[src/rtl/dsp_cascade_pipe_ctrl.sv]
// Pipeline controller for a DSP cascade-adder chain: shared clken/dsp_reset, in-flight tracking, flush.
// Define DSP_CASCADE_PERF_CNT_EN to add the perf_beats/perf_stalls counters.
module dsp_cascade_pipe_ctrl #(
  parameter int STAGES        = 4,
  parameter int HEAD_LATENCY  = 3,
  parameter int STAGE_LATENCY = 1,
  parameter int RST_HOLD      = 4,
  localparam int LAT          = HEAD_LATENCY + (STAGES - 1) * STAGE_LATENCY,
  localparam int OCC_W        = $clog2(LAT + 1)
) (
  input  logic              clk,
  input  logic              aresetn,
  input  logic              s_valid,
  output logic              s_ready,
  output logic              m_valid,
  input  logic              m_ready,
  input  logic              flush_req,
  output logic              flush_done,
  output logic              clken,
  output logic              dsp_reset,
  output logic [STAGES-1:0] stage_load,
  output logic [OCC_W-1:0]  occupancy
`ifdef DSP_CASCADE_PERF_CNT_EN
  ,
  output logic [31:0]       perf_beats,
  output logic [31:0]       perf_stalls
`endif
);

  localparam int HOLD_W = (RST_HOLD > 1) ? $clog2(RST_HOLD) : 1;

  typedef enum logic [1:0] {HOLD, RUN, DRAIN, IDLE_FLUSHED} state_t;

  state_t            state, state_nxt;
  logic [HOLD_W-1:0] hold_cnt, hold_cnt_nxt;
  logic              from_flush, from_flush_nxt;
  logic [LAT-1:0]    vsr, vsr_shifted;
  logic [OCC_W-1:0]  occ;
  logic              running, stall, advance, accept, xfer;

  assign running = (state == RUN) || (state == DRAIN);
  assign stall   = running & vsr[LAT-1] & ~m_ready;
  assign advance = aresetn & running & ~stall;
  assign accept  = s_valid & s_ready;
  assign xfer    = m_valid & m_ready;
  assign occupancy = occ;

  if (LAT == 1) begin : g_vsr_one
    assign vsr_shifted = accept;
  end else begin : g_vsr_many
    assign vsr_shifted = {vsr[LAT-2:0], accept};
  end

  // Stage k loads one cycle before its P register captures the beat.
  assign stage_load[0] = accept;
  for (genvar k = 1; k < STAGES; k++) begin : g_load
    localparam int IDX = HEAD_LATENCY - 2 + (k - 1) * STAGE_LATENCY;
    if (IDX >= 0) begin : g_tap
      assign stage_load[k] = vsr[IDX] & advance;
    end else begin : g_direct
      assign stage_load[k] = accept;
    end
  end

  // Outputs are forced to their reset values while aresetn is low.
  always_comb begin
    state_nxt      = state;
    hold_cnt_nxt   = hold_cnt;
    from_flush_nxt = from_flush;
    s_ready        = 1'b0;
    m_valid        = 1'b0;
    flush_done     = 1'b0;
    clken          = 1'b0;
    dsp_reset      = 1'b1;
    if (aresetn) begin
      case (state)
        HOLD: begin
          clken = 1'b1;
          if (hold_cnt == '0) begin
            state_nxt = from_flush ? IDLE_FLUSHED : RUN;
          end else begin
            hold_cnt_nxt = hold_cnt - HOLD_W'(1);
          end
        end
        RUN: begin
          dsp_reset = 1'b0;
          clken     = ~stall;
          m_valid   = vsr[LAT-1];
          s_ready   = ~flush_req & ~stall;
          if (flush_req) state_nxt = DRAIN;
        end
        DRAIN: begin
          dsp_reset = 1'b0;
          clken     = ~stall;
          m_valid   = vsr[LAT-1];
          if (occ == '0) begin
            state_nxt      = HOLD;
            hold_cnt_nxt   = HOLD_W'(RST_HOLD - 1);
            from_flush_nxt = 1'b1;
          end
        end
        IDLE_FLUSHED: begin
          dsp_reset      = 1'b0;
          flush_done     = 1'b1;
          from_flush_nxt = 1'b0;
          state_nxt      = RUN;
        end
        default: state_nxt = HOLD;
      endcase
    end
  end

  always_ff @(posedge clk) begin
    if (!aresetn) begin
      state      <= HOLD;
      hold_cnt   <= HOLD_W'(RST_HOLD - 1);
      from_flush <= 1'b0;
      vsr        <= '0;
      occ        <= '0;
    end else begin
      state      <= state_nxt;
      hold_cnt   <= hold_cnt_nxt;
      from_flush <= from_flush_nxt;
      if (state == HOLD) begin
        vsr <= '0;
        occ <= '0;
      end else begin
        if (advance) vsr <= vsr_shifted;
        if (accept && !xfer) begin
          occ <= occ + OCC_W'(1);
        end else if (xfer && !accept) begin
          occ <= occ - OCC_W'(1);
        end
      end
    end
  end

`ifdef DSP_CASCADE_PERF_CNT_EN
  always_ff @(posedge clk) begin
    if (!aresetn) begin
      perf_beats  <= '0;
      perf_stalls <= '0;
    end else begin
      if (xfer)  perf_beats  <= perf_beats + 32'd1;
      if (stall) perf_stalls <= perf_stalls + 32'd1;
    end
  end
`endif

endmodule

[config.mk]
export PLATFORM = ihp-sg13g2
export DESIGN_NAME = dsp_cascade_pipe_ctrl
export DESIGN_NICKNAME = d
export VERILOG_FILES = /design/src/rtl/dsp_cascade_pipe_ctrl.sv
export SDC_FILE = /design/constraint.sdc
export NUM_CORES = 1
export LEC_CHECK = 0
export ABC_CLOCK_PERIOD_IN_PS = 1100
export BUFFER_PORTS_ARGS = -buffer_cell sg13g2_buf_2
export CORE_AREA = 20 20 83 86
export DETAILED_ROUTE_END_ITERATION = 8
export DIE_AREA = 0 0 103 106
export GPL_TIMING_DRIVEN = 1
export PLACE_DENSITY = 0.59
export REMOVE_ABC_BUFFERS = 1
export SLEW_MARGIN = 20
export SYNTH_ARGS = -nofsm -noshare
export SYNTH_HDL_FRONTEND = slang
export SYNTH_SLANG_ARGS = --single-unit
[constraint.sdc]
create_clock -name clk -period 1.1 [get_ports clk]
set_input_delay 0.11 -clock clk [delete_from_list [all_inputs] [get_ports clk]]
set_output_delay 0.11 -clock clk [all_outputs]
set_load 0.05 [all_outputs]
### Word-level counts from Yosys, hierarchy flattened

Cells that the tools add are included.

* flip-flop bits (word level): 14
* input bits: 5
* output and inout bits: 12
* word-level logic and storage cells: 68

* $add $sub $neg: 3
* eq/ne operators: 7
* multiplexer cells: 22
* bitwise gates (word level): 14
* reductions and logical operators: 17

Operators by type and width (count)
* 2-to-1 mux 2 bit: 6
* bitwise AND 1 bit: 10
* 2-to-1 mux 1 bit: 10
* case mux 2 bit (4 select lines): 1
* 2-to-1 mux 3 bit: 2
* inequality test 2 bit, second input constant: 3
* AND reduction 3 bit: 2
* nonzero test 2 bit: 3
* equality test 2 bit, second input constant: 2
* logical NOT 2 bit: 2
* inverter 1 bit: 4
* case mux 1 bit (2 select lines): 2
* case mux 2 bit (2 select lines): 1
* OR reduction 2 bit: 2
* adder 3 x 1 -> 3 bit, second input constant: 1
* logical NOT 3 bit: 1
* OR reduction 3 bit: 1
* subtractor 3 x 1 -> 3 bit, second input constant: 1
* equality test 2 x 1 -> 1 bit, second input constant: 1
* logical AND 1 bit: 2
* logical NOT 1 bit: 2
* inequality test 2 x 1 -> 1 bit, second input constant: 1
* AND reduction 2 bit: 1
* subtractor 2 x 1 -> 2 bit, second input constant: 1
* logical OR 1 bit: 1

### Depth between registers and ports, before layout

Gate-level depths: netlist of run 1.

* depth after elaboration: 13
* depth in mapped cells: 5
* mapped depth without buffers: 4

### Least setup slack after synthesis of run 1

Ideal clock, no wire load.

* path type: register -> output
* start: register state[0]
* end: output s_ready
* data arrival time: 1.155 ns
* data required time: 0.990 ns
* setup slack: -0.165 ns
* cell stages (with the launch flop): 4
* buffers on the path: 1
* path through: dfrbpq_1 -> buf_1 -> inv_1 -> nor4_1

* cells in the longest elaborated chain, start to end: 8
* elaborated cells between the ends (all ways): 9
* classes of those cells: eq/ne (2); mux (2); bitwise (4); reduce/logical (1)

RTL lines
* from (decl): RTL line 34 `state_t state, state_nxt;`
* from (signal assigned): RTL line 121 `state <= state_nxt;`
* equality test 2 x 1 -> 1 bit or equality test 2 bit (tied branches): RTL line 41, 76
* logical OR 1 bit: RTL line 41 `assign running = (state == RUN) || (state == DRAIN);`
* bitwise AND 1 bit (2 in a row): RTL line 42 `assign stall = running & vsr[LAT-1] & ~m_ready;`
* inverter 1 bit: RTL line 89 `s_ready = ~flush_req & ~stall;`
* bitwise AND 1 bit: RTL line 89
* 2-to-1 mux 1 bit *: RTL line 76 `case (state)`
* 2-to-1 mux 1 bit *: RTL line 75 `if (aresetn) begin`
* to (decl): RTL line 14 `output logic s_ready,`

Every way passes the cells marked *; elsewhere a longest branch is shown, timed or not.

### Worst setup path in the final report of run 1

* start: register state[0]
* end: register occ[1], in the netlist occupancy[1]

* cells in the longest elaborated chain, start to end: 12
* elaborated cells between the ends (all ways): 22
* classes of those cells: eq/ne (2); mux (5); bitwise (6); reduce/logical (9)

RTL lines
* equality test 2 x 1 -> 1 bit or equality test 2 bit (tied branches): RTL line 41, 76
* logical OR 1 bit: RTL line 41
* bitwise AND 1 bit (2 in a row): RTL line 42
* inverter 1 bit: RTL line 89
* bitwise AND 1 bit: RTL line 89
* 2-to-1 mux 1 bit: RTL line 76
* 2-to-1 mux 1 bit: RTL line 75
* bitwise AND 1 bit: RTL line 44 `assign accept = s_valid & s_ready;`
* logical NOT 1 bit: RTL line 131 `end else if (xfer && !accept) begin`
* logical AND 1 bit: RTL line 131
* nonzero test 2 bit (no line)
* to (signal assigned): RTL line 130 `occ <= occ + OCC_W'(1);`
* to (signal assigned): RTL line 132 `occ <= occ - OCC_W'(1);`
* to (decl): RTL line 38 `logic [OCC_W-1:0] occ;`

Parallel ways exist; a longest one is shown, timed or not.
A chain may end at the register's enable or synchronous reset.

==> metrics, run 1 <==
core box area 3770 µm²; final setup TNS 0 ns; number of top-level pins 17; Antenna Nets Post-Route 0; drt first pass iters 4; max-fanout violation count 0; status finished, final reports clean; final net count 157; fmax 951 MHz; initial antenna violation count 0; synthesized flop and latch total 14; slowest stage delay, CP 0.23 ns; Setup WS post-layout 0.0486 ns; dominant cell type by area after synthesis dfrbpq_1; Critical Path Sink Type flip-flop; Worst Path Arrival 1.12 ns; number of global-route vias before repair 760; CP Class flip-flop to flip-flop; Starting Density 0.399; Mapped Avg Cell Area 14.6 µm²; Die Span X 103 µm; Final min period 1.05 ns; Max Cap Viol 0; routed vias 754; cell with the most instances after synthesis nand2_1; Max clock buf depth 2; Leak 0.120 µW; DR DRC count 0; top cells by count, synth nand2_1 (18), dfrbpq_1 (14), inv_1 (10), o21ai_1 (10), a21oi_1 (8); PwrDens 474 nW/µm²; Finished Core Util 0.527; Fin. Hold Viols 0; top cells by area, synth dfrbpq_1 (46%), nand2_1 (8.7%), o21ai_1 (6.0%), a21oi_1 (4.8%), mux2_1 (4.8%); WL Metal2 1.53 mm; Crit path required time 1.17 ns; # rows 16; area growth from synthesis to layout 32.3%; worst-margin pin slew 0.207 ns; synth warn 1; GRT Util Overall 0.0361; worst vdd ir 7310 µV; Min-Delay Path Class primary input to flip-flop; hold-fix buffer count after cts 0; sequence of cells on the critical path buf_1 -> xnor2_1 -> o21ai_1 -> mux2_1 -> mux2_1; Max Slew Vio Count 0; CTS Buf Count 3; vias per inst 5.03; startpoint class of the critical path flip-flop; Slew Limit Headroom 0.917; sequential share of the synthesized area 0.456; largest net degree at the start of global routing 9; period utilisation layout 0.956; uppermost layer routed Metal4; Root Buffer buf_2; Pwr Total 943 µW; clock sinks 14; crit path from state[0]; Metal3 Wirelength 1.23 mm; post-place instance area 1750 µm²; GR Overflow Total 0; unrepaired setup endpoints after global routing true; Worst path slowest cell dfrbpq_2; Well-Tap Cells 0; die span in y 106 µm; fraction of layout cells with a size suffix above 1 0.240; H-tree depth 1; Final Setup Violations 0; Synth Instances 103; clock slew at reported path FFs 0.08 ns; Cell variety after synth 25; die area 10900 µm²; area share of the largest cell type after synthesis 0.456; clk_skew 0.00342 ns; routability cong. 0.474; worst-path maximum fanout 6; Post-DP HPWL 2.06 mm; wire length per cell 18.5 µm; DR iter-0 viols 25; Metal4 WL 3 µm; final instance area 1990 µm²; Worst Hold Launch flush_req; RR Startpoint state[0]; first-pass GRT wire length 4.31 mm; Inserted Diodes 0; Place WS 0.000839 ns; CTS tree done; Port-buffer cells 16; Synth Cell Area 1500 µm²; worst skew pair latency 0.17 ns; main flop type after synthesis dfrbpq_1; Crit path top cell by count mux2_1; final WL 2.77 mm
==> path summary, 6_finish.rpt <==
kind	to	slack (ns)	cells after the start
setup / recovery	occupancy[1]	0.05	5
hold / removal	state[0]	0.23	4
setup reg to reg	occupancy[1]	0.05	5
hold reg to reg	vsr[5]	0.30	2
==> placed cells by master (no fill, tap or decap), drive strengths merged <==
master,count
a21oi,8
a22oi,2
and2,3
and3,5
buf,40
dfrbpq,14
inv,10
mux2,4
nand2,18
nand2b,1
nand3,3
nand4,1
nor2,6
nor2b,4
nor3,1
nor4,1
o21ai,10
or3,2
or4,1
tiehi,14
xnor2,1
xor2,1
==> where the power goes <==
part	switching, µW	internal (µW)
sequential	8.96	693
clock	98.3	55.0
combinational	51.6	36.2
total	159	784
==> kinds of logic after synthesis <==
kind of cell / Yosys count / share of synthesized area
buffers and inverters: 16 / 0.0712
AOI/OAI and AO/OA: 20 / 0.123
DFF: 14 / 0.456
other: 1 / 0.00483
muxes: 4 / 0.0483
and+or+nand+nor: 46 / 0.277
xor gates and xnor gates: 2 / 0.0193
==> state kept, by name (all words and copies together) (netlist names) <==
name and cells:
hold_cnt 2, occupancy 3, from_flush 1, vsr 6, state 2
==> metal layers <==
layer	up-vias	global-route usage
Metal5	-	0
Metal4	0	0
Metal3	4	0.0602
Metal2	318	0.0883
Metal1	432	-
==> per-stage QoR <==
step	hold WS (ns)	instances
2_1_floorplan	0.174	110
3_3_place_gp	0.284	134
3_5_place_dp	0.286	134
4_1_cts	0.213	140
5_1_grt	0.224	150
6_report	0.229	150
==> area by class of cell <==
cell class	count	area (µm²)
inverter	10	63.5
multi-input combinational	72	726
sequential	14	689
timing repair buffer	37	383
fill	225	1780
tie	14	102
clock buffer	3	27.2
==> critical path: cells and delay by family, from the launching register on <==
| kind | cells | cell delay, ns |
|---|---|---|
| AOI/OAI and AO/OA | 1 | 0.18 |
| DFF | 1 | 0.23 |
| muxes | 2 | 0.30 |
| xor gates and xnor gates | 1 | 0.16 |
| buffers and inverters | 1 | 0.08 |
==> timing repair <==
action	in CTS	in global routing
pin swaps	2	9
resized for setup	10	16
setup buffers	3	10
endpoints found under the setup margin	9	9
Note: power is estimated with default switching activity, not from simulation.
==> inputs of run 2 (changes only) <==
--- a/config.mk
+++ b/config.mk
@@ -7,12 +7,14 @@
 export LEC_CHECK = 0
 export ABC_CLOCK_PERIOD_IN_PS = 1100
 export BUFFER_PORTS_ARGS = -buffer_cell sg13g2_buf_2
-export CORE_AREA = 20 20 83 86
+export CORE_AREA = 18 18 81 84
 export DETAILED_ROUTE_END_ITERATION = 8
-export DIE_AREA = 0 0 103 106
+export DIE_AREA = 0 0 99 102
 export GPL_TIMING_DRIVEN = 1
 export PLACE_DENSITY = 0.59
 export REMOVE_ABC_BUFFERS = 1
+export SKIP_CTS_REPAIR_TIMING = 1
+export SKIP_LAST_GASP = 1
 export SLEW_MARGIN = 20
 export SYNTH_ARGS = -nofsm -noshare
 export SYNTH_HDL_FRONTEND = slang
==> run 2 against run 1 <==
Compared with the run above: combinational power is 2% lower; global-route usage up 0.26 points; non-clock buffer count is 4 lower; final cell count is 2.7% lower; count of clock-buffer cells in the layout is the same; worst hold slack better by 0.0049 ns; first-iteration DRC count up 92%; die area fell by 7.5%; critical path type is now flip-flop to output port; largest power group unchanged.
==> metrics, run 2 (synthesized netlist as in run 1, its figures left out) <==
fill cell count 258; Critical Path Sink Type output port; Fin. Hold Viols 0; Worst path slowest cell dfrbpq_2; Metal3 Wirelength 1.20 mm; max reg flops 6; Final min period 1.09 ns; wire length per cell 18.7 µm; largest net degree at the start of global routing 9; routability cong. 0.482; post-place instance area 1760 µm²; number of global-route vias before repair 774; H-tree depth 1; number of top-level pins 17; Place WS 0.0522 ns; CP Class flip-flop to output port; Min-Delay Path Class primary input to flip-flop; Die Span X 99 µm; max-fanout violation count 0; core box area 4010 µm²; WL Metal2 1.51 mm; final net count 153; Max Slew Vio Count 0; largest reg by FF count vsr; CTS tree done; clk_skew 0.00655 ns; # rows 17; GR Overflow Total 0; Final Setup Violations 0; Setup WS post-layout 0.0147 ns; CTS Buf Count 3; Antenna Nets Post-Route 0; die area 10100 µm²; slowest stage delay, CP 0.24 ns; Root Buffer buf_2; hold_ws 0.234 ns; Max Cap Viol 0; vias per inst 5.14; Well-Tap Cells 0; GRT Util Overall 0.0387; Finished Core Util 0.492; drt first pass iters 4; final std cells w/o fill 146; clock slew at reported path FFs 0.08 ns; PwrDens 481 nW/µm²; Post-Place Cells 135; Port-buffer cells 16; Leak 0.134 µW; fmax 921 MHz; final WL 2.73 mm; Worst Path Arrival 0.98 ns; DR iter-0 viols 48; Inserted Diodes 0; Max clock buf depth 2; fraction of layout cells with a size suffix above 1 0.240; unrepaired setup endpoints after global routing true; clock sinks 14; die span in y 102 µm; first-pass GRT wire length 4.26 mm; period utilisation layout 0.987; final instance area 1970 µm²; DR DRC count 0; status finished, final reports clean; Post-DP HPWL 2.02 mm; worst skew pair latency 0.19 ns; most frequent cells in the layout nand2_1 (15), buf_2 (15), tiehi (14), buf_1 (14), dfrbpq_1 (12); sequence of cells on the critical path xor2_1 -> and3_2 -> nand2_2 -> inv_2 -> buf_8; worst-path maximum fanout 5; worst-margin pin slew 0.165 ns; Starting Density 0.375; area growth from synthesis to layout 31.1%; Metal4 WL 16 µm; initial antenna violation count 0; worst vdd ir 4510 µV; startpoint class of the critical path flip-flop; Crit path required time 0.99 ns; FF-to-FF setup slack 0.12 ns; Slew Limit Headroom 0.934; routed vias 751
[run 2: report_power, final]
part | internal (µW) | switching [µW]
Clock | 55.1 | 105
Combinational | 34.8 | 51.5
Sequential | 693 | 9.06
[run 2: final timing paths]
check,startpoint,cells past startpoint,to
setup / recovery,state[0],5,stage_load[3]
setup reg to reg,state[1],6,occupancy[2]
hold reg to reg,vsr[4],2,vsr[5]
hold / removal,flush_req,4,state[0]
[run 2: per-stage QoR]
stage	total power [µW]	setup TNS (ns)
3_5_place_dp	791	0
5_1_grt	983	-0.263
6_report	948	0
3_3_place_gp	792	0
2_1_floorplan	764	-0.815
4_1_cts	947	-0.558
[run 2: layer usage]
layer,global-route usage,part of all wire
Metal5,0,0
Metal4,0,0.0059
Metal3,0.0669,0.44
Metal2,0.0898,0.56
[run 2: worst max-delay path, delay by kind of cell, from the launching register on]
| kind | cells | cell delay (ns) |
|---|---|---|
| DFF | 1 | 0.24 |
| xor gates and xnor gates | 1 | 0.15 |
| and+or+nand+nor | 2 | 0.28 |
| buffers and inverters | 2 | 0.12 |
[run 2: final cells by class]
type / count / area (µm²) / area share
clock buffers: 3 / 27.2 / 0.0138
flip-flops and latches: 14 / 689 / 0.350
repair buffers: 33 / 367 / 0.186
inverters: 10 / 61.7 / 0.0313
multi-input cells: 72 / 726 / 0.368
tie cells: 14 / 102 / 0.0515
